File: src/rtl/xy_symbol_tx_if.sv
// Frame-load and symbol-stream bundle for xy_symbol_tx.
// The source drives load/data, and the transmitter drives the symbol outputs and flags.
interface xy_symbol_tx_if #(
    parameter int NSYM = 4
);
    logic                load;
    logic [2*NSYM-1:0]   data;
    logic                ready;
    logic                x;
    logic                y;
    logic                valid;
    logic                done;

    modport master (output load, data, input ready, x, y, valid, done);
    modport slave  (input load, data, output ready, x, y, valid, done);
endinterface

File: src/rtl/xy_symbol_tx.sv
// Serialises a 2*NSYM-bit word onto the x/y wires, MSB pair first.
// Each symbol is held for HOLD cycles and is framed by the valid and done flags.
module xy_symbol_tx #(
    parameter int HOLD = 2,
    parameter int NSYM = 4
) (
    input  logic               clk,
    input  logic               rst,
    xy_symbol_tx_if.slave      bus,
    output logic [1:0]         dbg_state_o
);
    localparam int DW = 2 * NSYM;
    localparam int HW = (HOLD > 1) ? $clog2(HOLD) : 1;
    localparam int SW = (NSYM > 0) ? (($clog2(NSYM + 1) > 0) ? $clog2(NSYM + 1) : 1) : 1;

    typedef enum logic [1:0] {
        ST_IDLE = 2'd0,
        ST_SEND = 2'd1,
        ST_DONE = 2'd2
    } state_e;

    state_e          state_q;
    logic [DW-1:0]   shreg_q;
    logic [DW-1:0]   shifted_d;
    logic [HW-1:0]   hold_q;
    logic [SW-1:0]   sym_q;
    logic            ready_q;
    logic            valid_q;
    logic            done_q;
    logic            x_q;
    logic            y_q;

    // The head of the register is always the symbol on the wires; the next symbol is taken after shifting.
    assign shifted_d = shreg_q << 2;

    // Handshake: a frame starts on any rising edge where ready=1 and load=1.
    // valid=1 marks each cycle in which x/y carry a frame symbol.
    // load is ignored while ready=0.
    always_ff @(posedge clk) begin
        if (rst) begin
            state_q <= ST_IDLE;
            shreg_q <= '0;
            hold_q  <= '0;
            sym_q   <= '0;
            ready_q <= 1'b1;
            valid_q <= 1'b0;
            done_q  <= 1'b0;
            x_q     <= 1'b0;
            y_q     <= 1'b0;
        end else begin
            case (state_q)
                ST_IDLE, ST_DONE: begin
                    done_q <= 1'b0;
                    if (bus.load) begin
                        state_q <= ST_SEND;
                        shreg_q <= bus.data;
                        hold_q  <= '0;
                        sym_q   <= '0;
                        ready_q <= 1'b0;
                        valid_q <= 1'b1;
                        x_q     <= bus.data[DW-1];
                        y_q     <= bus.data[DW-2];
                    end else begin
                        state_q <= ST_IDLE;
                        ready_q <= 1'b1;
                        valid_q <= 1'b0;
                        x_q     <= 1'b0;
                        y_q     <= 1'b0;
                    end
                end
                ST_SEND: begin
                    if (hold_q == HW'(HOLD - 1)) begin
                        hold_q <= '0;
                        if (sym_q == SW'(NSYM - 1)) begin
                            state_q <= ST_DONE;
                            shreg_q <= '0;
                            sym_q   <= '0;
                            ready_q <= 1'b1;
                            valid_q <= 1'b0;
                            done_q  <= 1'b1;
                            x_q     <= 1'b0;
                            y_q     <= 1'b0;
                        end else begin
                            shreg_q <= shifted_d;
                            sym_q   <= sym_q + 1'b1;
                            x_q     <= shifted_d[DW-1];
                            y_q     <= shifted_d[DW-2];
                        end
                    end else begin
                        hold_q <= hold_q + 1'b1;
                    end
                end
                default: begin
                    state_q <= ST_IDLE;
                    ready_q <= 1'b1;
                    valid_q <= 1'b0;
                    done_q  <= 1'b0;
                    x_q     <= 1'b0;
                    y_q     <= 1'b0;
                end
            endcase
        end
    end

    assign bus.ready   = ready_q;
    assign bus.valid   = valid_q;
    assign bus.done    = done_q;
    assign bus.x       = x_q;
    assign bus.y       = y_q;
    assign dbg_state_o = state_q;
endmodule

File: src/flat_wrapper.sv
// flat-port wrapper written by rule: the top's interface ports become plain ports
module xy_symbol_tx_flat 
#(
    parameter int HOLD = 2,
    parameter int NSYM = 4
)
  (clk, rst, dbg_state_o, bus_load, bus_data, bus_ready, bus_x, bus_y, bus_valid, bus_done);
  xy_symbol_tx_if #(.NSYM(NSYM)) bus_i ();
  input  logic clk;
  input  logic rst;
  output logic [1:0] dbg_state_o;
  input wire logic [$bits(bus_i.load)-1:0] bus_load;
  input wire logic [$bits(bus_i.data)-1:0] bus_data;
  output wire logic [$bits(bus_i.ready)-1:0] bus_ready;
  output wire logic [$bits(bus_i.x)-1:0] bus_x;
  output wire logic [$bits(bus_i.y)-1:0] bus_y;
  output wire logic [$bits(bus_i.valid)-1:0] bus_valid;
  output wire logic [$bits(bus_i.done)-1:0] bus_done;
  assign bus_i.load = bus_load;
  assign bus_i.data = bus_data;
  assign bus_ready = bus_i.ready;
  assign bus_x = bus_i.x;
  assign bus_y = bus_i.y;
  assign bus_valid = bus_i.valid;
  assign bus_done = bus_i.done;
  xy_symbol_tx #(.HOLD(HOLD), .NSYM(NSYM)) u_core (.clk(clk), .rst(rst), .bus(bus_i), .dbg_state_o(dbg_state_o));
endmodule
File: config.mk
export PLATFORM = ihp-sg13g2
export DESIGN_NAME = xy_symbol_tx_flat
export DESIGN_NICKNAME = d
export VERILOG_FILES = /design/src/rtl/xy_symbol_tx_if.sv /design/src/rtl/xy_symbol_tx.sv /design/src/flat_wrapper.sv
export SDC_FILE = /design/constraint.sdc
export NUM_CORES = 1
export LEC_CHECK = 0
export ABC_AREA = 0
export BUFFER_PORTS_ARGS = -buffer_cell sg13g2_buf_4
export CORE_AREA = 25 25 88 91
export CTS_CLUSTER_SIZE = 8
export DETAILED_ROUTE_END_ITERATION = 8
export DIE_AREA = 0 0 113 116
export PLACE_DENSITY_LB_ADDON = 0.15
export SYNTH_ARGS = -nofsm -noshare
export SYNTH_HDL_FRONTEND = slang
export SYNTH_SLANG_ARGS = --single-unit
File: constraint.sdc
create_clock -name clk -period 1.36 [get_ports clk]
set_input_delay 0.068 -clock clk [delete_from_list [all_inputs] [get_ports clk]]
set_output_delay 0.068 -clock clk [all_outputs]
set_load 0.005 [all_outputs]
==> Yosys cells after proc, flatten, opt, wreduce, memory -nomap -nowiden <==
Index checks and enable logic that the tools add are counted.
{ "op_classes": {"n_addsub": 2, "n_eq_ne": 6, "mux": 31, "bitwise_logic": 1, "reduce_logical": 8} }
{ "op_table": {"columns": ["operator", "count"], "rows": [
  ["$mux W6", 3],
  ["$mux W1", 15],
  ["$pmux W6 S2", 1],
  ["$pmux W1 S2", 5],
  ["$mux W3", 3],
  ["$pmux W3 S2", 1],
  ["$reduce_and A2 Y1", 3],
  ["$mux W2", 2],
  ["$ne A2 B1 Y1 const B", 2],
  ["$pmux W2 S2", 1],
  ["$reduce_or A2 Y1", 2],
  ["$add A3 B1 Y3 const B", 1],
  ["$eq A3 B2 Y1 const B", 1],
  ["$reduce_and A3 Y1", 1],
  ["$eq A2 B1 Y1 const B", 1],
  ["$eq A2 B2 Y1 const B", 1],
  ["$logic_not A2 Y1", 1],
  ["$ne A2 B2 Y1 const B", 1],
  ["$reduce_bool A2 Y1", 1],
  ["$add A1 B1 Y1 const B", 1],
  ["$not A1 Y1", 1]
]} }
{ "totals": {"register_bits": 17, "output_inout_bits": 7} }

==> Depth between registers and ports, before layout <==
Gate-level depths: netlist (run 1).
{ "depth": {"ltp_word": 4, "depth_mapped": 4, "mapped_depth_nobuf": 3} }

==> Least setup slack after synthesis (run 1) <==
No wires, ideal clock.
{ "synth_timing": {"path_kind": "register -> register", "start": "register u_core.state_q[0] (netlist: u_core.dbg_state_o[0])", "end": "register u_core.y_q (netlist: u_core.bus.y)", "setup_time_ns": 0.138, "arrival_ns": 0.658, "t_required_ns": 1.222, "path_slack_ns": 0.564, "path_stages_with_launch": 5, "cell_sequence": "dfrbpq_1 > nor2b_2 > buf_8 > nand3_1 > a221oi_1"} }
{ "synth_between": {"elab_chain_cells": 3, "word_cells_on_any_way": 6} }
{ "synth_rtl": {"columns": ["item", "line_no", "rtl"], "rows": [
  ["from (decl)", "xy_symbol_tx.sv:22", "state_e state_q;"],
  ["from (signal assigned)", "xy_symbol_tx.sv:41", "state_q <= ST_IDLE;"],
  ["from (signal assigned)", "xy_symbol_tx.sv:55", "state_q <= ST_SEND;"],
  ["from (signal assigned)", "xy_symbol_tx.sv:64", "state_q <= ST_IDLE;"],
  ["$eq A2 B2 Y1 or $logic_not A2 Y1 (tied branches)", "xy_symbol_tx.sv:51", "case (state_q)"],
  ["$reduce_or A2 Y1", "xy_symbol_tx.sv:51", null],
  ["$pmux W1 S2", "xy_symbol_tx.sv:51", null],
  ["to (signal assigned)", "xy_symbol_tx.sv:62", "y_q <= bus.data[DW-2];"],
  ["to (signal assigned)", "xy_symbol_tx.sv:87", "y_q <= shifted_d[DW-2];"],
  ["to (decl)", "xy_symbol_tx.sv:31", "logic y_q;"]
]} }
Several ways; a longest one is shown, not always the timed one.
A chain may end at the register's enable or synchronous reset.

==> Final worst setup path (run 1) <==
{ "layout_timing": {"start": "register u_core.state_q[0] (netlist: u_core.dbg_state_o[0])", "end": "register u_core.shreg_q[5]"} }
{ "layout_between": {"elab_chain_cells": 4, "word_cells_on_any_way": 9} }
{ "layout_rtl": {"columns": ["item", "line_no", "rtl"], "rows": [
  ["$eq A2 B2 Y1 or $logic_not A2 Y1 (tied branches)", "xy_symbol_tx.sv:51", null],
  ["$reduce_or A2 Y1", "xy_symbol_tx.sv:51", null],
  ["$ne A2 B2 Y1 (no source line) or $reduce_bool A2 Y1 (tied branches)", null, null],
  ["$reduce_and A3 Y1 (no source line)", null, null],
  ["to (signal assigned)", "xy_symbol_tx.sv:56", "shreg_q <= bus.data;"],
  ["to (signal assigned)", "xy_symbol_tx.sv:84", "shreg_q <= shifted_d;"],
  ["to (decl)", "xy_symbol_tx.sv:23", "logic [DW-1:0] shreg_q;"]
]} }
Several ways; a longest one is shown, not always the timed one.

==> impl_metrics.toml, run 1 <==
[sta]
hold_viol_final = 0
skew_ps = 7.812
relSlewSlack_pct = 90.26
worst_pin_slew_ps = 244.3
fmax_mhz = 975.7
maxSlewViolCount = 0
rsz0062_at_grt = "no"
finalCritPeriodShare_pct = 75.36
drv_fanout = 0
hold_slack_ps = 30.53
period_minus_slack_ps = 1025
tns_ps = 0
finalSetupViolCount = 0

[power]
ir_worst_vdd_uv = 2988
p_switching_uw = 154.6
swShare_pct = 16.49
clkPwrFrac_pct = 18.3
combPwrFrac_pct = 9.6
p_int_uw = 782.5
seq_power_share_pct = 72.1
p_leak_uw = 0.1423
p_per_area_nw_per_um2 = 518.1

[floorplan]
die_h_um = 116
core_um2 = 4010
initial_utilization_pct = 36.43
fp.dieW_um = 113
rows = 17
taps = 0
fp.dieArea_um2 = 13110
io_pins = 18

[clocking]
cts_setup_buffers = 0
cts-root-buf = "buf_2"
ctsLongestPathBuffers = 2
cts_tree = "done"
numCtsBuffers = 5
clk_pin_slew_ps = 50
h-tree-depth = 2
clk_latency_ps = 180
cts_hold_buf = 0
cts_resized = 0
cts.sinks = 16

[min_path]
hp-class = "primary input to register"

[worst_setup_path]
arrival_ps = 1060
crit_path_start_kind = "register"
worstSetupEndpointType = "register"
path_cells = "nor2b_2 -> buf_1 -> nand3_1 -> a221oi_1"
crit_required_ps = 1400
cp_max_fo = 8
cpPeakStageDelay_ps = 250
crit_type = "register to register"
crit_slowest_cell = "dfrbpq_1"

[global_route]
grt_max_degree = 9
metal2_usage_pct = 6.927
grt_util_all_layers_pct = 3.053
antenna_found_initial = 0
grt_pass1_vias = 689
grt_use_metal3_pct = 5.403
grt_pass1_wl_mm = 4.161
overflow = 0
grt_busiest_layer = "Metal2"
metal4_usage_pct = 0

[logic_synthesis]
ys_ff_latch = 16
syn_area_per_cell_um2 = 17.18
yosysSeqAreaShare_pct = 53.67
syn_area_um2 = 1461
yosysWarnings = 1
syn_inst = 85
synth.distinct_cells = 25

[layout]
nNetsFinal = 134
mostFrequentLayoutCell = "buf_4"
nFillCells = 261
area_growth_pct = 23.85
final_util_pct = 45.11
n_antenna_cell = 0
layout.cells.non_filler = 121
drive_gt1_share_pct = 19.01
design_area_um2 = 1809
layout_common_cells = "buf_4 (17), dfrbpq_1 (16), tiehi (16)"

[route]
drt-total-wl_mm = 2.593
first_pass_iters = 4
dr.first_iter.drc_count = 54
via_per_inst = 5.421
ant_nets = 0
route.detailed.drc = 0
vias = 656
wl_per_cell_um = 21.43

[placed_design]
dp_cells = 116
dpl.hpwl_mm = 2.104
dpl-instance-area_um2 = 1764
io_buffers = 17
finalWeightedCongestion = 0.4996

[flow_run]
maxCapViolCount = 0

[status]
status = "complete, no violations"
-- per-layer routing --
| layer | wire length, µm | share of wire [%] |
|---|---|---|
| Metal3 | 1264 | 49 |
| Metal4 | 32 | 1.2 |
| Metal5 | 0 | 0 |
| Metal2 | 1296 | 50 |
-- cell type report --
class	count	area [µm²]	area share, %
sequential	16	783.8	43.33
inverter	10	54.43	3.009
multi-input combinational	52	526.2	29.09
clock buffer	5	45.36	2.508
timing repair buffer	22	283.0	15.65
tie	16	116.1	6.419
-- worst paths after layout --
| path | endpoint | startpoint | slack, ps | cells after the start |
|---|---|---|---|---|
| hold reg to reg | u_core.sym_q[2]$_SDFFE_PP0P_ | u_core.sym_q[2]$_SDFFE_PP0P_ | 290 | 1 |
| setup reg to reg | u_core.shreg_q[5]$_SDFFE_PP0P_ | u_core.dbg_state_o[0]$_SDFFE_PP0P_ | 340 | 4 |
| setup / recovery | u_core.shreg_q[5]$_SDFFE_PP0P_ | u_core.dbg_state_o[0]$_SDFFE_PP0P_ | 340 | 4 |
| hold / removal | u_core.hold_q$_SDFFE_PP0P_ | rst | 30 | 2 |
-- metrics by stage --
step | worst slack [ps] | total power, µW
CTS | 324.4 | 947.1
global placement | 387.8 | 775.3
finish | 335.1 | 937.2
detailed placement | 358.5 | 775.5
global route | 234.0 | 980.0
floorplan | 564.2 | 737.6
-- worst max-delay path, delay by kind of cell, from the launching register on --
family                 cells  cell delay [ps]
and+or+nand+nor            2              300
buffers and inverters      1              180
AOI/OAI and AO/OA          1              150
DFF                        1              250
-- cell families (layout without fill, tap and decap cells) --
group / after synthesis / in the layout / synth area share [%]
AND/OR/NAND/NOR: 31 / 31 / 19.75
AO/OA/AOI/OAI: 20 / 20 / 15.02
flip-flops: 16 / 16 / 53.67
buffers and inverters: 16 / 37 / 9.814
other: 1 / 16 / 0.4969
multiplexers: 1 / 1 / 1.242
-- power groups by stage --
stage / Sequential (µW) / Clock (µW) / Combinational [µW]
2_1_floorplan: 682 / 0 / 55.7
3_3_place_gp: 685 / 0 / 90.8
3_5_place_dp: 685 / 0 / 90.6
4_1_cts: 676 / 180 / 91.2
5_1_grt: 677 / 200 / 103
6_report: 676 / 171 / 90.4
-- flip-flops by register name (all words and copies together), names as in the netlist --
| name | flops |
|---|---|
| u_core.bus.y | 1 |
| u_core.bus.done | 1 |
| u_core.bus.ready | 1 |
| u_core.bus.x | 1 |
| u_core.shreg_q | 6 |
| u_core.sym_q | 3 |
| u_core.hold_q | 1 |
| u_core.dbg_state_o | 2 |
-- synth_stat cells --
library cell | number | area [µm²]
buf_8 | 1 | 23.59
nor2b_2 | 1 | 12.70
nor2b_1 | 1 | 9.072
a221oi_1 | 6 | 87.09
nand4_1 | 1 | 10.89
nand2b_1 | 3 | 27.22
a22oi_1 | 3 | 32.55
nand3_1 | 10 | 90.72
or2_1 | 1 | 9.072
and2_1 | 1 | 9.072
inv_1 | 10 | 54.43
and4_1 | 1 | 14.52
dfrbpq_1 | 16 | 783.8
tiehi | 1 | 7.258
mux2_1 | 1 | 18.14
a21oi_1 | 6 | 54.43
nor3_1 | 1 | 9.072
nand3b_1 | 2 | 25.40
buf_4 | 3 | 43.55
nand2_1 | 4 | 29.03
and3_1 | 1 | 12.70
nor2_1 | 4 | 29.03
o21ai_1 | 5 | 45.36
dlygate4sd1_1 | 1 | 14.52
buf_1 | 1 | 7.258
Power figures use the tool's default switching activity.
==> run 2, diff against run 1 <==
--- a/config.mk
+++ b/config.mk
@@ -5,7 +5,7 @@
 export SDC_FILE = /design/constraint.sdc
 export NUM_CORES = 1
 export LEC_CHECK = 0
-export ABC_AREA = 0
+export ABC_AREA = 1
 export BUFFER_PORTS_ARGS = -buffer_cell sg13g2_buf_4
 export CORE_AREA = 25 25 88 91
 export CTS_CLUSTER_SIZE = 8
==> constraint.sdc (replaced) <==
create_clock -name clk -period 1.03 [get_ports clk]
set_input_delay 0.0515 -clock clk [delete_from_list [all_inputs] [get_ports clk]]
set_output_delay 0.0515 -clock clk [all_outputs]
set_load 0.005 [all_outputs]
==> run 2 against run 1 <==
Effect of this change:
- critical path type unchanged
- sequential share of layout area decreased by 1.6 points
- clock skew increased by 3.0 ps
- critical path depth increased by 3
- largest cell class unchanged
- power increased by 35%
- critical endpoint unchanged
- cell count increased by 11%
- die area unchanged
- non-clock buffer count decreased by 2
==> impl_metrics.toml, run 2 <==
[worst_setup_path]
crit_required_ps = 1090
cp_num_buf_inv = 2
worstSetupEndpointType = "register"
cp_max_fo = 8
crit_path_start_kind = "register"
crit_type = "register to register"
r2r_slack_ps = 120
r2r-end = "u_core.shreg_q[5]$_SDFFE_PP0P_"
crit_top_cell = "nand2_2"
cpPeakStageDelay_ps = 250
path_cells = "inv_4 -> nor2_2 -> nand2_2 -> nand2_2 -> buf_1 -> o21ai_1 -> nor2_1"
arrival_ps = 970
rr_startpoint = "u_core.dbg_state_o[0]$_SDFFE_PP0P_"
reg2reg_depth = 7
path_depth = 7
crit_slowest_cell = "dfrbpq_1"
path_delay_family = "simple AND/OR/NAND/NOR gates"

[layout]
nFillCells = 247
n_antenna_cell = 0
drive_gt1_share_pct = 29.10
nNetsFinal = 147
design_area_um2 = 1878
largest_register_ffs = 6
area_growth_pct = 28.41
multi_input_area_um2 = 586.1
ff_latch_area_um2 = 783.8
layout_common_cells = "buf_4 (17), dfrbpq_1 (16), tiehi (16)"
final_util_pct = 46.83
mostFrequentLayoutCell = "buf_4"
largest-register = "u_core.shreg_q"

[logic_synthesis]
syn_area_um2 = 1462
synth_top_flop_cell = "dfrbpq_1"
synth_compound_area_share_pct = 12.41
syn_area_per_cell_um2 = 15.23
ys_top_cells_by_area = "dfrbpq_1 (54%), nand2_1 (6.9%), nor2_1 (6.0%), o21ai_1 (5.6%), a21oi_1 (5.0%)"
synth_most_common_cell = "dfrbpq_1"
syn_inst = 96
ys_ff_latch = 16
synth-simple-area-share_pct = 27.67
synthMuxAreaShare_pct = 0
ys_top_cells_by_count = "dfrbpq_1 (16), nand2_1 (14), nor2_1 (12), o21ai_1 (9)"
synth_xor_area_share_pct = 0
synth_comb_area_leader = "simple AND/OR/NAND/NOR gates"
yosysWarnings = 1
yosysSeqAreaShare_pct = 53.60
synth_top_area_cell = "dfrbpq_1"
synth_top_area_share_pct = 53.60
synth.distinct_cells = 18

[sta]
skew_ps = 10.77
period_minus_slack_ps = 907.8
drv_fanout = 0
fmax_mhz = 1102
worst_pin_slew_ps = 151.3
tns_ps = 0
relSlewSlack_pct = 93.97
hold_viol_final = 0
maxSlewViolCount = 0
rsz0062_at_grt = "no"
hold_slack_ps = 35.94
finalSetupViolCount = 0
finalCritPeriodShare_pct = 88.13

[clocking]
numCtsBuffers = 5
clk_latency_ps = 190
cts_tree = "done"
cts.sinks = 16
h-tree-depth = 2
clk_pin_slew_ps = 60
ctsLongestPathBuffers = 2
cts-root-buf = "buf_2"

[floorplan]
rows = 17
core_um2 = 4010
die_h_um = 116
fp.dieArea_um2 = 13110
taps = 0
fp.dieW_um = 113
initial_utilization_pct = 36.47
io_pins = 18

[power]
ir_worst_vdd_uv = 3433
p_per_area_nw_per_um2 = 674.8
p_leak_uw = 0.1404
finalPower_uw = 1267

[route]
ant_nets = 0
drt-total-wl_mm = 2.560
first_pass_iters = 4
wl_per_cell_um = 19.10
vias = 648
via_per_inst = 4.836
dr.first_iter.drc_count = 18
route.detailed.drc = 0

[placed_design]
dpl-instance-area_um2 = 1816
dpl.hpwl_mm = 2.093
io_buffers = 17
finalWeightedCongestion = 0.4942

[global_route]
grt_pass1_wl_mm = 4.320
antenna_found_initial = 0
grt_max_degree = 9
overflow = 0
grt_util_all_layers_pct = 3.178
grt_pass1_vias = 723

[flow_run]
maxCapViolCount = 0

[min_path]
holdPathStages = 3
hp-class = "primary input to register"
min_from = "bus_data[0]"
holdPathEnd = "u_core.shreg_q[0]$_SDFFE_PP0P_"

[status]
status = "complete, no violations"
run 2: cell types whose count changed after synthesis, sizes merged, moves of 4 or more:
cell    delta
nand3      -5
o21ai      +4
nand2     +16
nor2      +14
a221oi     -6
run 2: worst reg2reg max path, stage by stage, from the launching register on:
cell and delay [ps]:
dfrbpq_1 250, inv_4 50, nor2_2 100, nand2_2 60, nand2_2 80, buf_1 110
o21ai_1 70, nor2_1 50
run 2: logic make-up after synthesis:
family,Yosys count
other,1
flip-flops,16
AND/OR/NAND/NOR,47
AO/OA/AOI/OAI,19
buffers and inverters,13
run 2: worst max-delay path by stage:
stage                     slack [ps]                             end                          startpoint
after global routing              10  u_core.shreg_q[3]$_SDFFE_PP0P_  u_core.dbg_state_o[0]$_SDFFE_PP0P_
after CTS                        120  u_core.shreg_q[5]$_SDFFE_PP0P_  u_core.dbg_state_o[0]$_SDFFE_PP0P_
final                            120  u_core.shreg_q[5]$_SDFFE_PP0P_  u_core.dbg_state_o[0]$_SDFFE_PP0P_
after global placement           190  u_core.shreg_q[3]$_SDFFE_PP0P_  u_core.dbg_state_o[0]$_SDFFE_PP0P_
after floorplan                  280  u_core.shreg_q[2]$_SDFFE_PP0P_  u_core.dbg_state_o[0]$_SDFFE_PP0P_
after detailed placement         150  u_core.shreg_q[5]$_SDFFE_PP0P_  u_core.dbg_state_o[0]$_SDFFE_PP0P_
run 2: timing repair:
item                                   CTS  global route
resized for setup                        0             0
setup endpoints to repair                0             0
endpoints found under the hold margin    1             0
hold buffers                             1             0
setup buffers                            0             0
run 2: through the flow:
step,setup WS [ps],cells
6_report,122.2,134
5_1_grt,10.45,134
4_1_cts,115.7,134
3_5_place_dp,154.2,128
3_3_place_gp,187.4,128
2_1_floorplan,281.7,111
run 2: metal layers:
layer	vias to the layer above	global-route usage [%]	routed length, µm
Metal1	374	-	-
Metal2	264	7.560	1413
Metal3	10	5.347	1106
Metal4	0	0	40
Metal5	-	0	0
run 2: power by group:
part / switching, µW / internal, µW / total, µW
logic: 73.1 / 66.6 / 140
clock network: 138 / 96.1 / 234
registers: 15.4 / 878 / 894
total: 226 / 1040 / 1270
run 2: final cells by class:
type / count / share of cell area (%)
multi-input cells: 66 / 31.21
inverters: 11 / 3.672
repair buffers: 20 / 14.78
flip-flops and latches: 16 / 41.74
clock buffers: 5 / 2.415
tie cells: 16 / 6.184
